==> src/rtl/alu_wb_pkg.sv <==
// Shared opcode, branch-condition and flag-index definitions for the ALU writeback stage.
package alu_wb_pkg;

  localparam logic [5:0] OP_ADD = 6'b001001;
  localparam logic [5:0] OP_CMP = 6'b010111;
  localparam logic [5:0] OP_DEC = 6'b011010;
  localparam logic [5:0] OP_MIN = OP_ADD;
  localparam logic [5:0] OP_MAX = OP_DEC;

  typedef enum logic [2:0] {
    COND_AL = 3'd0,
    COND_EQ = 3'd1,
    COND_NE = 3'd2,
    COND_CS = 3'd3,
    COND_CC = 3'd4,
    COND_MI = 3'd5,
    COND_VS = 3'd6,
    COND_NV = 3'd7
  } cond_e;

  localparam int FLAG_ZF = 3;
  localparam int FLAG_CF = 2;
  localparam int FLAG_NF = 1;
  localparam int FLAG_OF = 0;

  function automatic logic isLegalOp(input logic [5:0] op);
    return (op >= OP_MIN) && (op <= OP_MAX);
  endfunction

endpackage

==> src/rtl/wb_fifo.sv <==
// Synchronous FIFO holding pending register-file writes, with an extra read port on the youngest entry.
module wb_fifo #(
  parameter int WIDTH = 20,
  parameter int DEPTH = 2
) (
  input  logic             clk,
  input  logic             rst,
  input  logic             push_i,
  input  logic             pop_i,
  input  logic [WIDTH-1:0] wdata_i,
  output logic [WIDTH-1:0] rdata_o,
  output logic [WIDTH-1:0] youngest_o,
  output logic             full_o,
  output logic             empty_o
);

  localparam int PTR_W = $clog2(DEPTH);

  logic [WIDTH-1:0] mem_q [DEPTH];
  logic [PTR_W:0]   wrPtr_q, rdPtr_q;
  logic [PTR_W-1:0] youngIdx;
  logic             doPush, doPop;

  assign doPush = push_i && !full_o;
  assign doPop  = pop_i && !empty_o;

  // Storage is cleared on reset so the head read port shows zero afterwards.
  always_ff @(posedge clk or posedge rst) begin
    if (rst) begin
      wrPtr_q <= '0;
      rdPtr_q <= '0;
      for (int i = 0; i < DEPTH; i++) begin
        mem_q[i] <= '0;
      end
    end else begin
      if (doPush) begin
        mem_q[wrPtr_q[PTR_W-1:0]] <= wdata_i;
        wrPtr_q <= wrPtr_q + (PTR_W+1)'(1);
      end
      if (doPop) begin
        rdPtr_q <= rdPtr_q + (PTR_W+1)'(1);
      end
    end
  end

  // The extra pointer bit distinguishes full from empty when the indices match.
  assign full_o  = (wrPtr_q[PTR_W] != rdPtr_q[PTR_W]) &&
                   (wrPtr_q[PTR_W-1:0] == rdPtr_q[PTR_W-1:0]);
  assign empty_o = (wrPtr_q == rdPtr_q);

  assign youngIdx   = wrPtr_q[PTR_W-1:0] - PTR_W'(1);
  assign rdata_o    = mem_q[rdPtr_q[PTR_W-1:0]];
  assign youngest_o = mem_q[youngIdx];

endmodule

==> src/rtl/alu_writeback.sv <==
// Writeback/status stage after the 16-bit ALU: latches flags, queues register writes, evaluates branches.
// Define ALU_WB_BYPASS_EN to expose the youngest queued write for operand forwarding.
module alu_writeback
  import alu_wb_pkg::*;
#(
  parameter int DATA_W     = 16,
  parameter int REG_ADDR_W = 4,
  parameter int FIFO_DEPTH = 2
) (
  input  logic                  clk,
  input  logic                  rst,
  input  logic                  in_valid,
  output logic                  in_ready,
  input  logic [5:0]            in_opcode,
  input  logic [DATA_W:0]       in_result,
  input  logic [3:0]            in_flags,
  input  logic [REG_ADDR_W-1:0] in_rd,
  output logic                  wb_valid,
  input  logic                  wb_ready,
  output logic [REG_ADDR_W-1:0] wb_addr,
  output logic [DATA_W-1:0]     wb_data,
  output logic [3:0]            flags_q,
  input  logic [2:0]            cond_sel,
  output logic                  cond_true,
  output logic                  illegal_op,
`ifdef ALU_WB_BYPASS_EN
  output logic                  byp_valid,
  output logic [REG_ADDR_W-1:0] byp_addr,
  output logic [DATA_W-1:0]     byp_data,
`endif
  output logic [15:0]           retired_cnt
);

  localparam int ENTRY_W = REG_ADDR_W + DATA_W;

  logic               accept, legalOp, pushEn, popEn;
  logic               fifoFull, fifoEmpty;
  logic [ENTRY_W-1:0] headEntry, youngEntry;
  logic [3:0]         flags_d;
  logic               illegal_d;
  logic [15:0]        retired_d;
  logic               unusedCarry;

  // The carry-out bit already lives in CF, so it never reaches the register file.
  assign unusedCarry = in_result[DATA_W];

  assign accept  = in_valid && in_ready;
  assign legalOp = isLegalOp(in_opcode);
  assign pushEn  = accept && legalOp && (in_opcode != OP_CMP);
  assign popEn   = wb_valid && wb_ready;

  wb_fifo #(
    .WIDTH(ENTRY_W),
    .DEPTH(FIFO_DEPTH)
  ) u_fifo (
    .clk       (clk),
    .rst       (rst),
    .push_i    (pushEn),
    .pop_i     (popEn),
    .wdata_i   ({in_rd, in_result[DATA_W-1:0]}),
    .rdata_o   (headEntry),
    .youngest_o(youngEntry),
    .full_o    (fifoFull),
    .empty_o   (fifoEmpty)
  );

  assign in_ready = !fifoFull;
  assign wb_valid = !fifoEmpty;
  assign wb_addr  = headEntry[ENTRY_W-1:DATA_W];
  assign wb_data  = headEntry[DATA_W-1:0];

`ifdef ALU_WB_BYPASS_EN
  assign byp_valid = !fifoEmpty;
  assign byp_addr  = youngEntry[ENTRY_W-1:DATA_W];
  assign byp_data  = youngEntry[DATA_W-1:0];
`else
  logic [ENTRY_W-1:0] unusedYoung;
  assign unusedYoung = youngEntry;
`endif

  always_comb begin
    flags_d   = flags_q;
    illegal_d = illegal_op;
    retired_d = retired_cnt;
    if (accept) begin
      retired_d = retired_cnt + 16'd1;
      if (legalOp) begin
        flags_d = in_flags;
      end else begin
        illegal_d = 1'b1;
      end
    end
  end

  always_ff @(posedge clk or posedge rst) begin
    if (rst) begin
      flags_q     <= '0;
      illegal_op  <= 1'b0;
      retired_cnt <= '0;
    end else begin
      flags_q     <= flags_d;
      illegal_op  <= illegal_d;
      retired_cnt <= retired_d;
    end
  end

  always_comb begin
    cond_true = 1'b0;
    case (cond_e'(cond_sel))
      COND_AL: cond_true = 1'b1;
      COND_EQ: cond_true = flags_q[FLAG_ZF];
      COND_NE: cond_true = !flags_q[FLAG_ZF];
      COND_CS: cond_true = flags_q[FLAG_CF];
      COND_CC: cond_true = !flags_q[FLAG_CF];
      COND_MI: cond_true = flags_q[FLAG_NF];
      COND_VS: cond_true = flags_q[FLAG_OF];
      COND_NV: cond_true = 1'b0;
      default: cond_true = 1'b0;
    endcase
  end

endmodule

==> config.mk <==
export PLATFORM = asap7
export DESIGN_NAME = alu_writeback
export DESIGN_NICKNAME = d
export VERILOG_FILES = /design/src/rtl/alu_wb_pkg.sv /design/src/rtl/wb_fifo.sv /design/src/rtl/alu_writeback.sv
export SDC_FILE = /design/constraint.sdc
export NUM_CORES = 1
export LEC_CHECK = 0
export BUFFER_PORTS_ARGS = -buffer_cell BUFx4_ASAP7_75t_R
export CAP_MARGIN = 20
export CORE_MARGIN = 1
export CORE_UTILIZATION = 50
export CORNER = TC
export CTS_BUF_LIST = BUFx2_ASAP7_75t_R BUFx4_ASAP7_75t_R BUFx8_ASAP7_75t_R
export DETAILED_ROUTE_END_ITERATION = 6
export PLACE_DENSITY = 0.77
export SKIP_LAST_GASP = 1
export SYNTH_ARGS = -nofsm -noshare
export SYNTH_HDL_FRONTEND = slang
export SYNTH_HIERARCHICAL = 1
export SYNTH_MINIMUM_KEEP_SIZE = 0
export SYNTH_SLANG_ARGS = --single-unit
==> constraint.sdc <==
# times in ps, capacitances in fF
create_clock -name clk -period 480 [get_ports clk]
set_input_delay 120 -clock clk [delete_from_list [all_inputs] [get_ports clk]]
set_output_delay 120 -clock clk [all_outputs]
set_load 1 [all_outputs]
==> flow_summary.toml, run 1 <==
[min_path]
hold_path_class = "register to register"
hold_depth = 1

[final_layout]
syn_to_final_growth_pct = 23.7
finalInstanceArea_sq_um = 66.7
drive_gt1_share_pct = 29.5
multi_input_area_sq_um = 23.3
nets = 555
fillCellCount = 575
diodes = 0
seq_area_sq_um = 24.6
fin_util_pct = 63.0

[status]
status = "complete, no violations"

[clock_tree]
clockRootBuffer = "BUFx2"
cts_setup_buffers = 0
cts_buffers = 9
clock-sinks = 65
clk_path_buf_depth = 2
cts_tree = "built"
path_clk_slew_ps = 34
clk_latency_ps = 64
postCtsHoldBufs = 0
cts-htree-levels = 3

[pwr]
pwr_density_cell_mw_per_mm2 = 13300
power.total_mw = 0.884
peakVddDrop_v = 0.00436
leakage_nw = 46.1

[global_route]
grt_pass1_wl_um = 1660
grt_use_total_pct = 8.45
grt_pass1_vias = 3692
grt_max_degree = 45
globalRoute.totalOverflow = 0

[routing]
drt_first_iter_violations = 112
vias = 3812
routed_wl_um = 1030
dr.pass1.iters = 3
drtAntennaViolNets = 0
avgRoutedWirePerCell_um = 1.71
drc_errors = 0
via_per_inst = 6.37

[synthesis]
synth_warnings = 33
synthesis.area_sq_um = 53.9
synthCells = 379
syn_avg_cell_area_sq_um = 0.142

[run]
max_cap_viol_count = 0

[sta]
final.period_utilization_pct = 93.7
slew_violations = 0
hold_viol = 0
period_needed_ps = 450
fin_skew_ps = 5.25
relSlewSlack_pct = 19.6
fmax_mhz = 2220
holdWs_ps = 54.6
rsz0062_at_grt = "no"
setup_tns_ps = 0
setup_viol = 0
tightest_slew_ps = 257

[worst_setup_path]
cp_data_arrival_time_ps = 502
crit_fanout = 9
r2r_cells = 10
start_kind = "register"
crit_required_ps = 533
crit_type = "register to register"
critPathCaptureType = "register"

[floorplan]
die_w_um = 12.4
dieArea_sq_um = 153
num_rows = 38
core_area_sq_um = 106
initial_utilization_pct = 50.9
chipHeight_um = 12.4
ios = 82

[place]
gp_congestion = 0.531
io_buffers = 80
dp_hpwl_um = 734
dpl_cell_area_sq_um = 65.5
[final timing paths]
| check | from | to | slack (ps) |
|---|---|---|---|
| worst max-delay path | u_fifo/rdPtr_q[1] | u_fifo/mem_q[22] | 30 |
| max in group asynchronous | rst | u_fifo/mem_q[34] | 326 |
| worst min register to register | illegal_op | illegal_op | 55 |
| min in group asynchronous | rst | u_fifo/mem_q[24] | 100 |
| worst max register to register | u_fifo/rdPtr_q[1] | u_fifo/mem_q[22] | 30 |
| worst min-delay path | illegal_op | illegal_op | 55 |
[layer usage]
layer	vias to the layer above	track usage, %	wire length, um
M4	63	2.24	83
M7	-	0	0
M6	0	0	0
M1	1444	-	-
M3	198	17.0	513
M5	0	4.06	61
M2	2107	18.4	367
[flip-flops by register name, summed over array words and instances (netlist names)]
| register | cells |
|---|---|
| flags_q | 4 |
| u_fifo/wrPtr_q | 2 |
| retired_cnt | 16 |
| u_fifo/mem_q | 40 |
| u_fifo/rdPtr_q | 2 |
| illegal_op | 1 |
[timing repair]
action / CTS / global route
endpoints found under the hold margin: 0 / 0
setup endpoints to repair: 0 / 12
resized for setup: 0 / 1
[layout by cell type (no fill, tap or decap), drive strengths merged]
| cell type | n |
|---|---|
| AO32 | 1 |
| AND3 | 25 |
| AO21 | 6 |
| NAND2 | 27 |
| AO221 | 1 |
| DFFASRHQN | 65 |
| AO211 | 1 |
| OA211 | 2 |
| AND2 | 7 |
| OR3 | 8 |
| OA21 | 22 |
| AOI22 | 40 |
| BUF | 98 |
| AND4 | 4 |
| NAND3 | 2 |
| OR5 | 4 |
| OR4 | 9 |
| TIEHI | 65 |
| XOR2 | 1 |
| AND5 | 1 |
| OAI21 | 2 |
| NOR2 | 23 |
| INV | 85 |
| OR2 | 2 |
| AOI211 | 1 |
| AOI21 | 4 |
| XNOR2 | 16 |
[critical path, stage by stage (launching register included)]
cell and delay, ps:
DFFASRHQNx1 85, XOR2x2 53, AND2x2 27, INVx1 14
AND2x2 33, NAND3x1 36, NOR2x1 47, NAND2x1 26
AO21x1 57, BUFx6f 40, AOI22x1 13
[per-stage QoR]
step / setup WS [ps] / cells
3_3_place_gp: 9.20 / 582
6_report: 30.1 / 598
2_1_floorplan: 77.4 / 442
3_5_place_dp: 5.87 / 582
5_1_grt: 15.3 / 598
4_1_cts: 10.3 / 598
[power by group]
part           internal (mW)  leakage, nW  total [mW]  switching (mW)
Sequential             0.269         12.3       0.335          0.0656
Combinational          0.237         32.7       0.465           0.228
Clock                 0.0252         1.09      0.0843          0.0591
Total                  0.531         46.1       0.884           0.352
[layout make-up]
type / instances / share of cell area, %
sequential: 65 / 37.0
multi-input combinational: 209 / 34.9
timing repair buffer: 88 / 13.6
inverter: 79 / 5.23
tie: 65 / 4.26
tap: 76 / 3.32
clock buffer: 10 / 1.09
clock inverter: 6 / 0.612
Power figures use the tool's default switching activity.
==> run 2, diff against run 1 <==
--- a/config.mk
+++ b/config.mk
@@ -7,7 +7,7 @@
 export LEC_CHECK = 0
 export BUFFER_PORTS_ARGS = -buffer_cell BUFx4_ASAP7_75t_R
 export CAP_MARGIN = 20
-export CORE_MARGIN = 1
+export CORE_MARGIN = 0.5
 export CORE_UTILIZATION = 50
 export CORNER = TC
 export CTS_BUF_LIST = BUFx2_ASAP7_75t_R BUFx4_ASAP7_75t_R BUFx8_ASAP7_75t_R
==> flow_summary.toml, run 2 (synthesis gave the netlist of run 1 again) <==
[worst_setup_path]
crit_required_ps = 521
cp_slowest_cell = "DFFASRHQNx1"
critPathBufInv = 4
r2r_end = "u_fifo/mem_q[3]"
rr_startpoint = "u_fifo/rdPtr_q[1]"
crit_family = "buffers and inverters"
crit_path_cell_trace = "XOR2x2 -> AND2x2 -> INVx1 -> AND2x2 -> NAND3x1 -> NOR2x1 -> BUFx3 -> INVx1 -> AO211x2 -> BUFx6f -> AOI22x1"
crit_type = "register to register"
cpPeakStageDelay_ps = 85
r2r_cells = 11
r2r_setup_slack_ps = 26
cp_data_arrival_time_ps = 495
crit_fanout = 23
start_kind = "register"
critPathCaptureType = "register"

[sta]
slew_violations = 0
fin_skew_ps = 5.50
period_needed_ps = 454
hold_viol = 0
tightest_slew_ps = 264
fmax_mhz = 2200
relSlewSlack_pct = 17.5
timing.final.ws_setup_ps = 26.0
setup_tns_ps = 0
setup_viol = 0
final.period_utilization_pct = 94.6
rsz0062_at_grt = "no"

[pwr]
power.share.sequential_pct = 37.8
power.total_mw = 0.884
p_switching_mw = 0.345
leakage_nw = 46.5
power.internal_mw = 0.539
pwr_density_cell_mw_per_mm2 = 13200
clock_power_share_pct = 9.8
swShare_pct = 39.1
peakVddDrop_v = 0.00488
combPwrFrac_pct = 52.4

[final_layout]
final_common_cell = "BUFx4"
fillCellCount = 571
drive_gt1_share_pct = 29.4
nets = 557
diodes = 0
fin_util_pct = 63.2
reg.largest.list = "u_fifo/mem_q (40), retired_cnt (16), flags_q (4)"
final_cell_mix = "BUFx4 (80), INVx1 (78), DFFASRHQNx1 (65), TIEHIx1 (65), AOI22x1 (40)"
syn_to_final_growth_pct = 24.1
largest_reg_flops = 40
largest-register = "u_fifo/mem_q"

[routing]
drc_errors = 0
routed_wl_um = 971
drtAntennaViolNets = 0
drt_first_iter_violations = 71
avgRoutedWirePerCell_um = 1.62
vias = 3752
via_per_inst = 6.26
dr.pass1.iters = 4

[clock_tree]
clk_latency_ps = 62
clock-sinks = 65
cts_buffers = 9
postCtsHoldBufs = 0
cts_resized = 0
cts-htree-levels = 3
path_clk_slew_ps = 29
cts_tree = "built"
cts_setup_buffers = 0
clockRootBuffer = "BUFx2"
clk_path_buf_depth = 2

[floorplan]
die_w_um = 11.4
dieArea_sq_um = 130
ios = 82
num_rows = 38
initial_utilization_pct = 50.9
core_area_sq_um = 106
chipHeight_um = 11.4

[global_route]
grt_max_degree = 45
grt_pass1_vias = 3586
grt_pass1_wl_um = 1580
grt_use_total_pct = 9.79
globalRoute.totalOverflow = 0

[min_path]
hold_depth = 1
hold_path_end = "illegal_op"
hold_path_class = "register to register"
hp-start = "illegal_op"

[place]
dp_hpwl_um = 685
io_buffers = 80
gp_congestion = 0.526
place_ws_ps = 5.34

[status]
status = "complete, no violations"

[run]
max_cap_viol_count = 0
-- run 2: changes by cell type in the layout (fill, tap and decap cells not counted), sizes merged --
cell / previous run / this run
INV: 85 / 82
BUF: 98 / 102
-- run 2: cell type report --
class,count,area [sq um],area share (%)
Sequential cell,65,24.6,36.8
Multi-Input combinational cell,209,23.3,34.8
Timing Repair Buffer,90,9.27,13.9
Inverter,79,3.47,5.19
Tie cell,65,2.84,4.25
Tap cell,76,2.22,3.31
Clock buffer,12,0.977,1.46
Clock inverter,3,0.204,0.305
-- run 2: worst max-delay path by stage --
stage / cells after the start / slack [ps] / start / to
floorplan: 11 / 77 / u_fifo/rdPtr_q[0] / u_fifo/mem_q[20]
global placement: 10 / 12 / in_opcode[4] / u_fifo/mem_q[12]
detailed placement: 10 / 5 / in_opcode[4] / u_fifo/mem_q[3]
CTS: 11 / 28 / u_fifo/rdPtr_q[1] / u_fifo/mem_q[16]
global route: 11 / 13 / u_fifo/rdPtr_q[1] / u_fifo/mem_q[3]
finish: 11 / 26 / u_fifo/rdPtr_q[1] / u_fifo/mem_q[3]
-- run 2: worst register-to-register path, stage delays in order (launching register included) --
cell,delay (ps)
DFFASRHQNx1,85
XOR2x2,50
AND2x2,29
INVx1,16
AND2x2,33
NAND3x1,18
NOR2x1,20
BUFx3,42
INVx1,29
AO211x2,50
BUFx6f,39
AOI22x1,23
-- run 2: power groups by stage --
stage / clock network (mW) / registers (mW) / logic, mW
after floorplan: 0 / 0.332 / 0.345
after global placement: 0 / 0.338 / 0.461
after detailed placement: 0 / 0.340 / 0.465
after CTS: 0.0882 / 0.334 / 0.466
after global routing: 0.0935 / 0.339 / 0.487
final: 0.0868 / 0.334 / 0.463
-- run 2: metrics by stage --
| stage | cell area, sq um | hold slack [ps] | std cells |
|---|---|---|---|
| after floorplan | 56.7 | 53.7 | 442 |
| after global placement | 65.7 | 56.0 | 584 |
| after detailed placement | 65.7 | 56.0 | 584 |
| after CTS | 66.9 | 54.8 | 599 |
| after global routing | 66.9 | 57.3 | 599 |
| final | 66.9 | 54.8 | 599 |
-- run 2: per-layer routing --
| metal | vias to the layer above | wire length (um) | global-route usage [%] |
|---|---|---|---|
| M1 | 1449 | - | - |
| M2 | 2061 | 360 | 21.4 |
| M3 | 180 | 491 | 20.2 |
| M4 | 62 | 76 | 2.98 |
| M5 | 0 | 41 | 3.50 |
| M6 | 0 | 0 | 0 |
| M7 | - | 0 | 0 |
==> run 3, diff against run 2 <==
--- a/config.mk
+++ b/config.mk
@@ -7,6 +7,7 @@
 export LEC_CHECK = 0
 export BUFFER_PORTS_ARGS = -buffer_cell BUFx4_ASAP7_75t_R
 export CAP_MARGIN = 20
+export CORE_ASPECT_RATIO = 2
 export CORE_MARGIN = 0.5
 export CORE_UTILIZATION = 50
 export CORNER = TC
==> flow_summary.toml, run 3 (synthesis gave the netlist of run 1 again) <==
[floorplan]
num_rows = 54
core_area_sq_um = 106
ios = 82
chipHeight_um = 15.7
dieArea_sq_um = 131
initial_utilization_pct = 50.7
die_w_um = 8.34

[final_layout]
final_cell_mix = "BUFx4 (89), INVx1 (78), DFFASRHQNx1 (65), TIEHIx1 (65), AOI22x1 (40)"
multi_input_area_sq_um = 23.3
fillCellCount = 623
final_common_cell = "BUFx4"
reg.largest.list = "u_fifo/mem_q (40), retired_cnt (16), flags_q (4)"
seq_area_sq_um = 24.6
largest-register = "u_fifo/mem_q"
diodes = 0
nets = 558
syn_to_final_growth_pct = 26.5
drive_gt1_share_pct = 29.7
largest_reg_flops = 40

[pwr]
pwr_density_cell_mw_per_mm2 = 13300
leakage_nw = 46.8
power.total_mw = 0.908
peakVddDrop_v = 0.00268

[global_route]
grt_use_total_pct = 9.57
globalRoute.totalOverflow = 0
grt_max_degree = 45
grt_pass1_wl_um = 1590
grt_pass1_vias = 3694

[clock_tree]
clock-sinks = 65
cts-htree-levels = 3
clk_latency_ps = 63
postCtsHoldBufs = 0
path_clk_slew_ps = 21
cts_setup_buffers = 0
clk_path_buf_depth = 2
cts_resized = 0
clockRootBuffer = "BUFx4"
cts_tree = "built"
cts_buffers = 9

[worst_setup_path]
crit_fanout = 23
critPathBufInv = 4
critPathCaptureType = "register"
crit_family = "simple AND/OR/NAND/NOR gates"
start_kind = "register"
crit_path_cell_trace = "XOR2x2 -> AND2x2 -> INVx1 -> AND2x2 -> NAND3x1 -> NOR2x1 -> BUFx3 -> INVx1 -> AO211x2 -> BUFx6f -> AOI22x1"
crit_required_ps = 529
cpPeakStageDelay_ps = 81
crit_type = "register to register"
r2r_setup_slack_ps = 32
cp_data_arrival_time_ps = 497
cp_slowest_cell = "DFFASRHQNx1"

[sta]
fin_skew_ps = 4.95
tightest_slew_ps = 258
rsz0062_at_grt = "no"
relSlewSlack_pct = 19.4
hold_viol = 0
final.period_utilization_pct = 93.3
setup_viol = 0
setup_tns_ps = 0
slew_violations = 0
period_needed_ps = 448
fmax_mhz = 2230

[routing]
routed_wl_um = 950
drc_errors = 0
drtAntennaViolNets = 0
via_per_inst = 5.90
dr.pass1.iters = 3
drt_first_iter_violations = 61
vias = 3736
avgRoutedWirePerCell_um = 1.50

[place]
io_buffers = 80
gp_congestion = 0.530
dp_hpwl_um = 684

[status]
status = "complete, no violations"

[min_path]
hold_path_class = "register to register"

[run]
max_cap_viol_count = 0
-- run 3: changes by cell type in the layout (fill, tap and decap cells not counted), moves of 2 or more --
| cell | previous run | this run |
|---|---|---|
| BUFx2 | 11 | 0 |
| BUFx3 | 6 | 10 |
| BUFx4 | 80 | 89 |
| BUFx6f | 4 | 1 |
| INVx2 | 2 | 4 |
| INVx3 | 2 | 0 |
| INVx4 | 0 | 2 |
-- run 3: layout make-up --
type                       count  area share (%)
clock buffer                  11            1.86
clock inverter                 5           0.513
inverter                      79            5.09
multi-input combinational    209            34.1
sequential                    65            36.1
tap                          108            4.62
tie                           65            4.17
timing repair buffer          91            13.5
-- run 3: per-layer routing --
metal | wire, um | up-vias | global-route usage (%)
M3 | 515 | 195 | 20.8
M4 | 74 | 50 | 2.82
M1 | - | 1450 | -
M7 | 0 | - | 0
M5 | 30 | 0 | 3.11
M6 | 0 | 0 | 0
M2 | 330 | 2041 | 20.0
-- run 3: worst paths after layout --
check | cells past startpoint | startpoint | endpoint
worst min-delay path | 1 | illegal_op | illegal_op
min in group asynchronous | 2 | rst | retired_cnt[8]
max in group asynchronous | 2 | rst | u_fifo/mem_q[8]
worst max register to register | 11 | u_fifo/rdPtr_q[1] | u_fifo/mem_q[11]
worst min register to register | 1 | illegal_op | illegal_op
worst max-delay path | 11 | u_fifo/rdPtr_q[1] | u_fifo/mem_q[11]
-- run 3: worst reg2reg max path: cells and delay by family (launching register included) --
kind                   cells  stage delay [ps]
AND/OR/NAND/NOR            4              126
buffers and inverters      4              118
AO/OA/AOI/OAI              2               58
XOR/XNOR                   1               53
flip-flops                 1               81
-- run 3: power by group --
| part | switching, mW | total, mW | internal (mW) |
|---|---|---|---|
| clock network | 0.0584 | 0.109 | 0.0509 |
| registers | 0.0648 | 0.335 | 0.270 |
| logic | 0.225 | 0.463 | 0.238 |
-- run 3: per-stage QoR --
stage / area, sq um / instances / setup slack [ps] / util, % / hold slack [ps]
after global routing: 68.2 / 633 / 18.2 / 64.1 / 57.4
after floorplan: 56.7 / 442 / 77.4 / - / 53.7
after CTS: 68.2 / 633 / 33.6 / 64.1 / 56.1
after global placement: 66.5 / 617 / 11.8 / 62.6 / 56.0
final: 68.2 / 633 / 32.2 / 64.1 / 56.3
after detailed placement: 66.5 / 617 / 8.39 / 62.6 / 56.5
